<file path="src/rtl/mips_multicycle_maindec_if.sv">
// mips_multicycle_maindec_if: control bundle between the main decoder and the multicycle datapath
// master: decoder side (drives controls, reads op/zero); slave: datapath side.
interface mips_multicycle_maindec_if;
    logic [5:0] op;
    logic       zero;
    logic [3:0] aluop;
    logic       pcen;
    logic       irwrite;
    logic       iord;
    logic       memwrite;
    logic       regwrite;
    logic       regdst;
    logic       memtoreg;
    logic       alusrca;
    logic [1:0] alusrcb;
    logic       zeroext;
    logic [1:0] pcsrc;
    logic       illegal;
    modport master (
        input  op, zero,
        output aluop, pcen, irwrite, iord, memwrite, regwrite, regdst,
               memtoreg, alusrca, alusrcb, zeroext, pcsrc, illegal
    );
    modport slave (
        output op, zero,
        input  aluop, pcen, irwrite, iord, memwrite, regwrite, regdst,
               memtoreg, alusrca, alusrcb, zeroext, pcsrc, illegal
    );
endinterface

</file>
<file path="src/rtl/mips_multicycle_maindec.sv">
// mips_multicycle_maindec: multicycle MIPS main controller FSM
// Ports: clk, reset (sync, active-high), ctl (master modport: op/zero in, datapath controls out).
module mips_multicycle_maindec (
    input  logic                       clk,
    input  logic                       reset,
    mips_multicycle_maindec_if.master  ctl
);
    localparam logic [3:0] ALU_ADD = 4'd0, ALU_SUB = 4'd1, ALU_SLT = 4'd2, ALU_AND = 4'd4,
                           ALU_OR = 4'd5, ALU_XOR = 4'd6, ALU_LUI = 4'd7, ALU_FUNCT = 4'd15;
    localparam logic [5:0] OP_R = 6'b000000, OP_J = 6'b000010, OP_BEQ = 6'b000100,
                           OP_BNE = 6'b000101, OP_ADDI = 6'b001000, OP_ADDIU = 6'b001001,
                           OP_SLTI = 6'b001010, OP_ANDI = 6'b001100, OP_ORI = 6'b001101,
                           OP_XORI = 6'b001110, OP_LUI = 6'b001111, OP_LW = 6'b100011,
                           OP_SW = 6'b101011;

    typedef enum logic [3:0] {
        FETCH, DECODE, MEMADR, MEMRD, MEMWB, MEMWR,
        RTYPEEX, RTYPEWB, BRANCHEX, IMMEX, IMMWB, JEX
    } state_t;

    typedef struct packed {
        logic       irwrite;
        logic       pcwrite;
        logic       branch;
        logic       iord;
        logic       memwrite;
        logic       regwrite;
        logic       regdst;
        logic       memtoreg;
        logic       alusrca;
        logic [1:0] alusrcb;
        logic       zeroext;
        logic [1:0] pcsrc;
        logic [3:0] aluop;
    } ctrl_t;

    state_t     state, ns;
    ctrl_t      ctrl;
    logic [3:0] imm_aluop, next_imm_aluop;
    logic       bne_sel, next_bne_sel, bad_op, live;

    function automatic logic [3:0] imm_alu(input logic [5:0] o);
        return (o == OP_SLTI) ? ALU_SLT :
               (o == OP_ANDI) ? ALU_AND :
               (o == OP_ORI)  ? ALU_OR  :
               (o == OP_XORI) ? ALU_XOR :
               (o == OP_LUI)  ? ALU_LUI : ALU_ADD;
    endfunction

    // Moore controls for a state; IMMEX additionally needs the latched immediate ALU op.
    function automatic ctrl_t ctrl_of(input state_t s, input logic [3:0] ia);
        ctrl_t c;
        c = '0;
        case (s)
            FETCH:    begin c.irwrite = 1'b1; c.pcwrite = 1'b1; c.alusrcb = 2'b01; end
            DECODE:   c.alusrcb = 2'b11;
            MEMADR:   begin c.alusrca = 1'b1; c.alusrcb = 2'b10; end
            MEMRD:    c.iord = 1'b1;
            MEMWB:    begin c.memtoreg = 1'b1; c.regwrite = 1'b1; end
            MEMWR:    begin c.iord = 1'b1; c.memwrite = 1'b1; end
            RTYPEEX:  begin c.alusrca = 1'b1; c.aluop = ALU_FUNCT; end
            RTYPEWB:  begin c.regdst = 1'b1; c.regwrite = 1'b1; end
            BRANCHEX: begin c.alusrca = 1'b1; c.aluop = ALU_SUB; c.pcsrc = 2'b01; c.branch = 1'b1; end
            IMMEX:    begin
                c.alusrca = 1'b1;
                c.alusrcb = 2'b10;
                c.aluop   = ia;
                c.zeroext = (ia == ALU_AND) || (ia == ALU_OR) || (ia == ALU_XOR);
            end
            IMMWB:    c.regwrite = 1'b1;
            JEX:      begin c.pcsrc = 2'b10; c.pcwrite = 1'b1; end
            default:  ;
        endcase
        return c;
    endfunction

    always_comb begin
        ns             = FETCH;
        next_imm_aluop = imm_aluop;
        next_bne_sel   = bne_sel;
        bad_op         = 1'b0;
        case (state)
            FETCH:   ns = DECODE;
            DECODE:  begin
                next_imm_aluop = imm_alu(ctl.op);
                next_bne_sel   = ctl.op == OP_BNE;
                case (ctl.op)
                    OP_LW, OP_SW:   ns = MEMADR;
                    OP_R:           ns = RTYPEEX;
                    OP_BEQ, OP_BNE: ns = BRANCHEX;
                    OP_ADDI, OP_ADDIU, OP_SLTI, OP_ANDI,
                    OP_ORI, OP_XORI, OP_LUI: ns = IMMEX;
                    OP_J:           ns = JEX;
                    default:        bad_op = 1'b1;
                endcase
            end
            MEMADR:  ns = (ctl.op == OP_LW) ? MEMRD : MEMWR;
            MEMRD:   ns = MEMWB;
            RTYPEEX: ns = RTYPEWB;
            IMMEX:   ns = IMMWB;
            default: ns = FETCH;
        endcase
    end

    // Controls are registered for the state being entered, so they are valid from the cycle start.
    always_ff @(posedge clk) begin
        if (reset) begin
            state     <= FETCH;
            imm_aluop <= ALU_ADD;
            bne_sel   <= 1'b0;
            ctrl      <= ctrl_of(FETCH, ALU_ADD);
        end else begin
            state     <= ns;
            imm_aluop <= next_imm_aluop;
            bne_sel   <= next_bne_sel;
            ctrl      <= ctrl_of(ns, next_imm_aluop);
        end
    end

    // Enables are killed combinationally by reset (abandons the instruction in the same cycle)
    // and in any unused state encoding.
    assign live         = !reset && (state <= JEX);
    assign ctl.irwrite  = live & ctrl.irwrite;
    assign ctl.memwrite = live & ctrl.memwrite;
    assign ctl.regwrite = live & ctrl.regwrite;
    assign ctl.pcen     = live & (ctrl.pcwrite | (ctrl.branch & (ctl.zero ^ bne_sel)));
    assign ctl.illegal  = live & bad_op;
    assign ctl.iord     = ctrl.iord;
    assign ctl.regdst   = ctrl.regdst;
    assign ctl.memtoreg = ctrl.memtoreg;
    assign ctl.alusrca  = ctrl.alusrca;
    assign ctl.alusrcb  = ctrl.alusrcb;
    assign ctl.zeroext  = ctrl.zeroext;
    assign ctl.pcsrc    = ctrl.pcsrc;
    assign ctl.aluop    = ctrl.aluop;
endmodule

</file>
<file path="src/flat_wrapper.sv">
// flat-port wrapper written by rule: the top's interface ports become plain ports
module mips_multicycle_maindec_flat 
  (clk, reset, ctl_op, ctl_zero, ctl_aluop, ctl_pcen, ctl_irwrite, ctl_iord, ctl_memwrite, ctl_regwrite, ctl_regdst, ctl_memtoreg, ctl_alusrca, ctl_alusrcb, ctl_zeroext, ctl_pcsrc, ctl_illegal);
  mips_multicycle_maindec_if ctl_i ();
  input  logic clk;
  input  logic reset;
  input wire logic [$bits(ctl_i.op)-1:0] ctl_op;
  input wire logic [$bits(ctl_i.zero)-1:0] ctl_zero;
  output wire logic [$bits(ctl_i.aluop)-1:0] ctl_aluop;
  output wire logic [$bits(ctl_i.pcen)-1:0] ctl_pcen;
  output wire logic [$bits(ctl_i.irwrite)-1:0] ctl_irwrite;
  output wire logic [$bits(ctl_i.iord)-1:0] ctl_iord;
  output wire logic [$bits(ctl_i.memwrite)-1:0] ctl_memwrite;
  output wire logic [$bits(ctl_i.regwrite)-1:0] ctl_regwrite;
  output wire logic [$bits(ctl_i.regdst)-1:0] ctl_regdst;
  output wire logic [$bits(ctl_i.memtoreg)-1:0] ctl_memtoreg;
  output wire logic [$bits(ctl_i.alusrca)-1:0] ctl_alusrca;
  output wire logic [$bits(ctl_i.alusrcb)-1:0] ctl_alusrcb;
  output wire logic [$bits(ctl_i.zeroext)-1:0] ctl_zeroext;
  output wire logic [$bits(ctl_i.pcsrc)-1:0] ctl_pcsrc;
  output wire logic [$bits(ctl_i.illegal)-1:0] ctl_illegal;
  assign ctl_i.op = ctl_op;
  assign ctl_i.zero = ctl_zero;
  assign ctl_aluop = ctl_i.aluop;
  assign ctl_pcen = ctl_i.pcen;
  assign ctl_irwrite = ctl_i.irwrite;
  assign ctl_iord = ctl_i.iord;
  assign ctl_memwrite = ctl_i.memwrite;
  assign ctl_regwrite = ctl_i.regwrite;
  assign ctl_regdst = ctl_i.regdst;
  assign ctl_memtoreg = ctl_i.memtoreg;
  assign ctl_alusrca = ctl_i.alusrca;
  assign ctl_alusrcb = ctl_i.alusrcb;
  assign ctl_zeroext = ctl_i.zeroext;
  assign ctl_pcsrc = ctl_i.pcsrc;
  assign ctl_illegal = ctl_i.illegal;
  mips_multicycle_maindec u_core (.clk(clk), .reset(reset), .ctl(ctl_i));
endmodule
</file>
<file path="config.mk">
export PLATFORM = asap7
export DESIGN_NAME = mips_multicycle_maindec_flat
export DESIGN_NICKNAME = d
export VERILOG_FILES = /design/src/rtl/mips_multicycle_maindec_if.sv /design/src/rtl/mips_multicycle_maindec.sv /design/src/flat_wrapper.sv
export SDC_FILE = /design/constraint.sdc
export NUM_CORES = 1
export LEC_CHECK = 0
export BUFFER_PORTS_ARGS = -buffer_cell BUFx2_ASAP7_75t_R
export CORE_MARGIN = 1
export CORE_UTILIZATION = 54
export CORNER = TC
export CTS_BUF_LIST = BUFx8_ASAP7_75t_R
export DETAILED_ROUTE_END_ITERATION = 8
export PLACE_DENSITY = 0.79
export SLEW_MARGIN = 40
export SYNTH_ARGS = -nofsm -noshare
export SYNTH_HDL_FRONTEND = slang
export SYNTH_SLANG_ARGS = --single-unit
</file>
<file path="constraint.sdc">
# times in ps, capacitances in fF
create_clock -name clk -period 530 [get_ports clk]
set_input_delay 26.5 -clock clk [delete_from_list [all_inputs] [get_ports clk]]
set_output_delay 26.5 -clock clk [all_outputs]
set_load 5 [all_outputs]
</file>
==> metrics.md, run 1 <==
| Metric | Value |
|---|---|
| Final weighted congestion in routability-driven placement | `roughly 0.52` |
| DP HPWL | `between 200 and 250 um` |
| Longest Clk Path Bufs | `2` |
| Buffers added on ports | `26` |
| Post-CTS Setup Inserts | `0` |
| Core Region | `around 36 um^2` |
| M2 WL | `110 um` |
| Fin Setup TNS | `0 ps` |
| Die width | `roughly 8 um` |
| Pin count of the biggest net entering global routing | `17` |
| M3 Wirelength | `146 um` |
| Hold Path Class | `input port to flop` |
| Reg2Reg Depth | `6` |
| Fin crit period | `306 ps` |
| Vias post-DR | `between 1k and 1.5k` |
| H-tree level count | `1` |
| IO Count | `27` |
| CP endpoint kind | `primary output` |
| Starting Density | `~55%` |
| Worst EP required | `503 ps` |
| Fin. max-slew vios | `0` |
| Drt drc | `0` |
| Global-route wire length before repair | `approximately 500 um` |
| Worst Path Class, Setup | `flop to primary output` |
| Post-route antenna net violation count | `0` |
| Peak supply drop | `a little under 2 mV` |
| Synth warn | `1` |
| Mapped Area | `about 20 um^2` |
| Avg Cell Area, Syn | `between 0.1 and 0.15 um^2` |
| PwrDens | `~5300 mW/mm^2` |
| Reg2Reg Capture Point | `u_core.ctl.zeroext` |
| Worst-Margin Slew | `roughly 83 ps` |
| Commonest cells after routing, fill and taps aside | `BUFx2, DFFHQNx1, INVx1` |
| Worst hold start | `ctl_op[0]` |
| Sequential fraction of the synthesis area | `between 30% and 40%` |
| Max-Cap Viols | `0` |
| Insertion delay to the later sink of the worst-skew pair | `roughly 46 ps` |
| Die ar. | `about 64 um^2` |
| Grt ovf | `0` |
| Critical path, cell by cell | `INVx4, AND4x1, AND5x1, BUFx2` |
| Clock root buffer | `BUFx8` |
| Final Hold Viols | `0` |
| Crit path DAT | `between 200 and 300 ps` |
| TritonCTS Buffers | `3` |
| Combinational Power Share | `between 15 and 20%` |
| WP buf/inv | `2` |
| M4 routed WL | `29 um` |
| Switching Fraction | `24.1%` |
| Status | `finished, final reports clean` |
| Internal | `around 87 uW` |
| Reg2Reg Setup Slack | `about 250 ps` |
| Final setup violation count | `0` |
| Pleak | `~19 nW` |
| #FFs+latches synth | `26` |
| Post-CTS Hold Fix Bufs | `0` |
| Switching power total | `approximately 28 uW` |
| CTS tree | `built` |
| Tot GR Track Use | `5.78%` |
| Register clock-pin slew on the reported worst setup and hold paths | `about 17 ps` |
| Design area | `21.5 um^2` |
| Syn_nets | `167` |
| Hold Path Stages | `3` |
| Worst hold endpoint | `u_core.ctl.aluop[0]` |
| Hold Slack | `19.1 ps` |
| Sequential share of power | `~54%` |
| Worst setup SP type | `flop` |
| Vias/cell | `6.12` |
| Slowest cell delay on critical path | `81 ps` |
| Area Growth Syn to Fin | `9.81%` |
| NumNets Final | `~180` |
| DP Area | `21.0 um^2` |
| RSZ-0062 raised after global routing | `false` |
| R2R Path Start | `u_core.state[0]` |
| Clock Power Share | `a little under a third` |
| TritonRoute pass-1 iters | `2` |
| N_diodes | `0` |
| Total Power | `between 100 and 150 uW` |
| Maximum clock rate | `around 3300 MHz` |
| Share of cells above drive strength 1 | `38.1%` |
| Post-synthesis cell count | `roughly 160` |
| Site Rows | `22` |
| Final WL | `between 200 and 300 um` |
| Slowest CP cell | `DFFHQNx1` |
| Avg WL per Cell | `between 1 and 1.5 um` |
| Clk_skew | `between 2 and 2.5 ps` |
| Crit path max-delay family | `simple AND/OR/NAND/NOR gates` |
| Max-slew headroom | `around three quarters` |
| Die Y-Extent | `8.03 um` |
| Netlist cell types | `34` |
| Post-CTS sizing | `0` |
| Vias in the first global route | `around 1.2k` |
| # clock sinks | `26` |
| Critical Path Fanout Max | `8` |
| Iter 0 DRT Violations | `13` |
| Fin crit share | `around 58%` |
-- worst register-to-register path, stage delays in order, from the launching register on --
cell and delay, ps:
DFFHQNx1 81, INVx4 20, AND4x1 56, AND4x2 47, NAND2x1 15, OA21x2 23, OA211x2 32
-- how the worst max path moves through the flow --
stage,start,end,slack (ps),cells after the start
global placement,u_core.state[0],u_core.ctl.zeroext,258,6
floorplan,u_core.state[1],u_core.ctl.alusrcb[1],281,7
global route,u_core.state[0],ctl_illegal,216,4
finish,u_core.state[0],ctl_illegal,224,4
CTS,u_core.state[0],ctl_illegal,225,4
detailed placement,u_core.state[1],u_core.ctl.alusrcb[1],257,6
-- layer usage --
metal	vias to the layer above	track usage [%]	share of wire (%)
M1	534	-	-
M2	672	12.0	37
M3	76	11.8	49
M4	15	2.33	9.8
M5	0	1.98	3.4
M6	0	0	0
M7	-	0	0
-- metrics by stage --
stage	instances	util [%]	worst slack, ps
floorplan	158	-	281
global placement	209	59.0	258
detailed placement	209	59.0	257
CTS	212	60.5	225
global route	212	60.5	216
finish	212	60.5	224
-- cells in the mapped netlist (all sizes together) --
| cell | instances | share of area, % |
|---|---|---|
| BUF | 19 | 9.1 |
| OAI21 | 1 | 0.59 |
| AO221 | 2 | 1.6 |
| DFFHQN | 26 | 39 |
| OR2 | 5 | 2.2 |
| AND3 | 3 | 1.3 |
| AOI21 | 3 | 1.8 |
| NOR3 | 2 | 1.6 |
| INV | 22 | 5.2 |
| OR4 | 1 | 0.52 |
| OA211 | 2 | 1.2 |
| NAND2 | 5 | 2.2 |
| NAND3 | 1 | 0.82 |
| AND2 | 6 | 3.0 |
| OA22 | 1 | 0.74 |
| AO21 | 12 | 5.4 |
| NOR2 | 16 | 7.1 |
| XNOR2 | 1 | 0.82 |
| XOR2 | 1 | 0.82 |
| AND4 | 4 | 2.3 |
| OA21 | 11 | 5.7 |
| AND5 | 4 | 2.4 |
| OR5 | 2 | 1.3 |
| OR3 | 8 | 3.6 |
-- registers in the layout (all words and copies together) (netlist names) --
signal	flops
u_core.bne_sel	1
u_core.ctl.aluop	4
u_core.ctl.alusrca	1
u_core.ctl.alusrcb	2
u_core.ctl.iord	1
u_core.ctl.memtoreg	1
u_core.ctl.pcsrc	2
u_core.ctl.regdst	1
u_core.ctl.zeroext	1
u_core.ctrl	5
u_core.imm_aluop	3
u_core.state	4
-- cell families (layout without fill, tap and decap cells) --
group,Yosys count,count (layout),synth area share [%]
DFF,26,26,38.7
xor gates and xnor gates,2,2,1.64
buffers and inverters,41,51,14.3
and+or+nand+nor,57,57,28.4
AOI/OAI and AO/OA,32,32,17.0
-- power groups by stage --
stage / clock (mW) / sequential, mW / combinational, mW
floorplan: 0 / 0.0626 / 0.0165
global placement: 0 / 0.0634 / 0.0174
detailed placement: 0 / 0.0634 / 0.0176
CTS: 0.0358 / 0.0615 / 0.0177
global route: 0.0375 / 0.0613 / 0.0184
finish: 0.0352 / 0.0614 / 0.0176
-- cell type report --
type | count | area, um^2
clock buffers | 3 | 0.525
well taps | 44 | 1.28
inverters | 22 | 1.02
fillers | 199 | 14.1
flip-flops and latches | 26 | 7.58
multi-input cells | 91 | 9.23
repair buffers | 26 | 1.90
No activity file was read; power rests on OpenSTA's default activity.
==> run 2, diff against run 1 <==
==> constraint.sdc (replaced) <==
# times in ps, capacitances in fF
create_clock -name clk -period 320 [get_ports clk]
set_input_delay 16 -clock clk [delete_from_list [all_inputs] [get_ports clk]]
set_output_delay 16 -clock clk [all_outputs]
set_load 5 [all_outputs]
==> run 2 against run 1 <==
Sequential cell count stayed put. Non-clock buffer count grew 2. Sequential power increased by 66%.
==> metrics.md, run 2 (synthesized netlist as in run 1, its figures left out) <==
| Metric | Value |
|---|---|
| Pleak | `19.7 nW (+2.9%)` |
| Commonest cells after routing, fill and taps aside | `BUFx2, DFFHQNx1, INVx1` |
| Worst-Margin Slew | `81.6 ps (-1.31 ps)` |
| Longest Clk Path Bufs | `2 (unchanged)` |
| Fin crit period | `roughly 300 ps` |
| Final Hold Viols | `0 (unchanged)` |
| Fin. max-slew vios | `0 (unchanged)` |
| Grt ovf | `0 (unchanged)` |
| Hold Slack | `7.61 ps (-11.4 ps)` |
| N_diodes | `0 (unchanged)` |
| CTS tree | `built` |
| Total Power | `203 uW (+77%)` |
| Design area | `21.9 um^2 (+1.6%)` |
| Status | `finished, final reports clean` |
| # clock sinks | `26 (unchanged)` |
| Die Y-Extent | `8.03 um (unchanged)` |
| Utilization after layout | `61.5% (+0.98 points)` |
| H-tree level count | `1 (unchanged)` |
| Fin Setup TNS | `0 ps (unchanged)` |
| Tot GR Track Use | `5.98% (+0.20 points)` |
| Post-route antenna net violation count | `0 (unchanged)` |
| Register clock-pin slew on the reported worst setup and hold paths | `17 ps (about the same)` |
| Vias/cell | `5.91 (-3.4%)` |
| Iter 0 DRT Violations | `19 (+6)` |
| Crit path DAT | `283 ps (+3 ps)` |
| Final WL | `294 um (-1.0%)` |
| Die ar. | `64.4 um^2 (unchanged)` |
| Insertion delay to the later sink of the worst-skew pair | `46 ps (about the same)` |
| Worst setup margin | `20.7 ps (-203 ps)` |
| DP HPWL | `242 um (+0.42%)` |
| Post-CTS sizing | `0 (unchanged)` |
| Max-Cap Viols | `0 (unchanged)` |
| NumNets Final | `181 (+1.1%)` |
| Post-CTS Hold Fix Bufs | `0 (unchanged)` |
| Peak supply drop | `2.62 mV (+35%)` |
| Drt drc | `0 (unchanged)` |
| Core Region | `35.6 um^2 (unchanged)` |
| Share of cells above drive strength 1 | `39.2% (+1.1 points)` |
| Global-route wire length before repair | `518 um (+4.6%)` |
| Final cell count without fillers | `215 (+1.4%)` |
| Starting Density | `55.1% (unchanged)` |
| Vias post-DR | `1271 (-2.0%)` |
| Maximum clock rate | `approximately 3300 MHz` |
| Fillers | `198 (-0.50%)` |
| IO Count | `27 (unchanged)` |
| Clock root buffer | `BUFx8` |
| Pre-CTS setup slack | `51.2 ps (-206 ps)` |
| TritonCTS Buffers | `3 (unchanged)` |
| TritonRoute pass-1 iters | `2 (unchanged)` |
| Buffers added on ports | `26 (unchanged)` |
| Final weighted congestion in routability-driven placement | `0.543 (+4.3%)` |
| Critical Path Fanout Max | `8 (unchanged)` |
| Worst EP required | `304 ps (-199 ps)` |
| Area Growth Syn to Fin | `11.6%` |
| Dpl cells | `211 (+0.96%)` |
| Clk_skew | `2.27 ps (-0.0275 ps)` |
| DP Area | `21.2 um^2 (+0.83%)` |
| Worst setup SP type | `flop` |
| Pin count of the biggest net entering global routing | `17 (unchanged)` |
| Worst Path Class, Setup | `flop to primary output` |
| Max FFs per register | `5 (unchanged)` |
| Avg WL per Cell | `1.37 um (-2.4%)` |
| RSZ-0062 raised after global routing | `false` |
| Fin crit share | `93.5%` |
| Vias in the first global route | `1203 (-0.17%)` |
| Largest Register | `u_core.ctrl` |
| PwrDens | `9260 mW/mm^2 (+75%)` |
| Final setup violation count | `0 (unchanged)` |
| Hold Path Class | `input port to flop` |
| Site Rows | `22 (unchanged)` |
| Max-slew headroom | `74.5% (+0.41 points)` |
| CP endpoint kind | `primary output` |
| Die width | `8.03 um (unchanged)` |
| Post-CTS Setup Inserts | `0 (unchanged)` |
[run 2: worst max-delay path, cell delays in order, from the launching register on]
cell	delay, ps
DFFHQNx1	81
INVx4	20
AND4x1	36
BUFx3	27
AND5x1	43
BUFx2	30
[run 2: final cells by class]
cell class	count	area [um^2]	share of cell area [%]
clock buffers	4	0.700	3.20
inverters	22	1.02	4.66
multi-input cells	91	9.23	42.2
flip-flops and latches	26	7.58	34.6
well taps	44	1.28	5.86
repair buffers	28	2.07	9.46
[run 2: metal layers]
metal	GRT usage, %	wire, um	vias to the layer above
M7	0	0	-
M6	0	0	0
M5	2.05	10	0
M4	1.76	27	18
M3	12.1	141	75
M2	13.1	115	639
M1	-	-	539
[run 2: worst paths after layout]
path	from	endpoint	slack [ps]	depth (start not counted)
worst min-delay path	ctl_op[0]	u_core.ctl.aluop[0]	8	3
worst max-delay path	u_core.state[0]	ctl_illegal	21	5
worst max register to register	u_core.state[2]	u_core.ctl.alusrcb[1]	51	6
worst min register to register	u_core.imm_aluop[1]	u_core.imm_aluop[1]	67	2
[run 2: report_power, final]
part           leakage (nW)  internal, mW  switching, mW  total [mW]
Combinational          13.0        0.0124         0.0175      0.0298
Sequential             5.73        0.0995        0.00201       0.102
Clock                 0.955        0.0425         0.0287      0.0712
==> run 3, diff against run 2 <==
--- a/config.mk
+++ b/config.mk
@@ -9,7 +9,7 @@
 export CORE_MARGIN = 1
 export CORE_UTILIZATION = 54
 export CORNER = TC
-export CTS_BUF_LIST = BUFx8_ASAP7_75t_R
+export CTS_BUF_LIST = BUFx16f_ASAP7_75t_R
 export DETAILED_ROUTE_END_ITERATION = 8
 export PLACE_DENSITY = 0.79
 export SLEW_MARGIN = 40
==> run 3 against run 2 <==
Clock power grew 39%. Die area is the same. Count of clock-buffer cells in the layout shrank 1. Via count grew 1.5%. Critical path type unchanged. Largest cell class unchanged. Highest routed layer unchanged.
==> metrics.md, run 3 (synthesized netlist as in run 1, its figures left out) <==
| Metric | Value |
|---|---|
| Status | `finished, final reports clean` |
| IO Count | `27 (unchanged)` |
| Post-CTS Hold Fix Bufs | `0 (unchanged)` |
| Post-CTS Setup Inserts | `0 (unchanged)` |
| M2 Use GR | `13.1% (unchanged)` |
| Final weighted congestion in routability-driven placement | `0.543 (unchanged)` |
| N_diodes | `0 (unchanged)` |
| # clock sinks | `26 (unchanged)` |
| M4 usage | `1.76% (unchanged)` |
| M3 Wirelength | `153 um (+8.5%)` |
| Insertion delay to the later sink of the worst-skew pair | `37 ps (-9 ps)` |
| Max-slew headroom | `74.3% (-0.21 points)` |
| DP HPWL | `242 um (unchanged)` |
| Grt M3 use | `12.6% (+0.44 points)` |
| CTS tree | `built` |
| Worst EP required | `304 ps (about the same)` |
| Total Power | `232 uW (+14%)` |
| Starting Density | `55.1% (unchanged)` |
| DP Area | `21.2 um^2 (unchanged)` |
| Drt drc | `0 (unchanged)` |
| Clock root buffer | `BUFx16f` |
| Vias in the first global route | `1227 (+2.0%)` |
| Pin count of the biggest net entering global routing | `17 (unchanged)` |
| M4 routed WL | `27 um (unchanged)` |
| Buffers added on ports | `26 (unchanged)` |
| Worst setup SP type | `flop` |
| Register clock-pin slew on the reported worst setup and hold paths | `11 ps (-6 ps)` |
| H-tree level count | `1 (unchanged)` |
| Fin Setup TNS | `0 ps (unchanged)` |
| Final Hold Viols | `0 (unchanged)` |
| RSZ-0062 raised after global routing | `false` |
| TritonCTS Buffers | `3 (unchanged)` |
| Hold Path Class | `input port to flop` |
| Share of cells above drive strength 1 | `39.2% (unchanged)` |
| Pleak | `20.4 nW (+3.2%)` |
| Clk_skew | `1.64 ps (-0.629 ps)` |
| Commonest cells after routing, fill and taps aside | `BUFx2, DFFHQNx1, INVx1` |
| NumNets Final | `181 (unchanged)` |
| Max FFs per register | `5 (unchanged)` |
| Design area | `22.2 um^2 (+1.5%)` |
| Max-Cap Viols | `0 (unchanged)` |
| Site Rows | `22 (unchanged)` |
| Fillers | `194 (-2.0%)` |
| Fin. max-slew vios | `0 (unchanged)` |
| Worst-Margin Slew | `82.2 ps (+0.662 ps)` |
| Peak supply drop | `3.73 mV (+42%)` |
| Final cell count without fillers | `215 (unchanged)` |
| TritonRoute pass-1 iters | `2 (unchanged)` |
| CP endpoint kind | `primary output` |
| Vias post-DR | `1290 (+1.5%)` |
| Fin crit period | `288 ps (-11.0 ps)` |
| GR peak layer | `M2` |
| Longest Clk Path Bufs | `2 (unchanged)` |
| Worst setup margin | `31.7 ps (+11.0 ps)` |
| Dpl cells | `211 (unchanged)` |
| Area Growth Syn to Fin | `13.2%` |
| Crit path DAT | `272 ps (-11 ps)` |
| Largest Register | `u_core.ctrl` |
| Global-route wire length before repair | `524 um (+1.2%)` |
| Fin crit share | `90.1% (-3.4 points)` |
| Avg WL per Cell | `1.42 um (+3.7%)` |
| Tot GR Track Use | `6.15% (+0.17 points)` |
| Final WL | `305 um (+3.7%)` |
| Maximum clock rate | `3470 MHz (+3.8%)` |
| Grt ovf | `0 (unchanged)` |
| Iter 0 DRT Violations | `39 (+20)` |
| Core Region | `35.6 um^2 (unchanged)` |
| Vias/cell | `6.00 (+1.5%)` |
| Post-CTS sizing | `0 (unchanged)` |
| Worst Path Class, Setup | `flop to primary output` |
| PwrDens | `10400 mW/mm^2 (+13%)` |
| Die Y-Extent | `8.03 um (unchanged)` |
| Hold Slack | `18.4 ps (+10.8 ps)` |
| Die ar. | `64.4 um^2 (unchanged)` |
| Critical Path Fanout Max | `8 (unchanged)` |
| M2 WL | `112 um (-2.6%)` |
| Final setup violation count | `0 (unchanged)` |
| Die width | `8.03 um (unchanged)` |
| Pre-CTS setup slack | `51.2 ps (unchanged)` |
| Post-route antenna net violation count | `0 (unchanged)` |
| Utilization after layout | `62.4% (+0.90 points)` |
-- run 3: cell types whose count changed in the layout (fill, tap and decap cells not counted), sizes merged --
cell	before	now
BUF	32	31
INV	22	23
-- run 3: where the power goes --
part / internal, mW / total, mW / switching (mW)
Clock: 0.0658 / 0.0993 / 0.0334
Sequential: 0.101 / 0.103 / 0.00200
Combinational: 0.0124 / 0.0299 / 0.0176
Total: 0.179 / 0.232 / 0.0530
-- run 3: critical path, stage by stage, from the launching register on --
cell and delay (ps):
DFFHQNx1 79, INVx4 20, AND4x1 36, BUFx3 26
AND5x1 43, BUFx2 30
-- run 3: metal layers --
metal | part of all wire, % | vias up
M5 | 3.6 | 0
M2 | 37 | 661
M1 | - | 539
M4 | 8.9 | 16
M6 | 0 | 0
M7 | 0 | -
M3 | 50 | 74
-- run 3: final cells by class --
cell class / instances / area, um^2 / share of cell area, %
multi-input cells: 91 / 9.23 / 41.6
flip-flops and latches: 26 / 7.58 / 34.1
clock buffers: 3 / 0.962 / 4.33
well taps: 44 / 1.28 / 5.78
repair buffers: 28 / 2.07 / 9.32
clock inverters: 1 / 0.0583 / 0.263
inverters: 22 / 1.02 / 4.60
-- run 3: path summary, 6_finish.rpt --
check                           start                     to  slack (ps)  depth (start not counted)
setup / recovery      u_core.state[0]            ctl_illegal          32                          5
hold / removal              ctl_op[0]    u_core.ctl.aluop[0]          18                          3
setup reg to reg      u_core.state[2]  u_core.ctl.alusrcb[1]          53                          6
hold reg to reg   u_core.imm_aluop[1]    u_core.imm_aluop[1]          67                          2
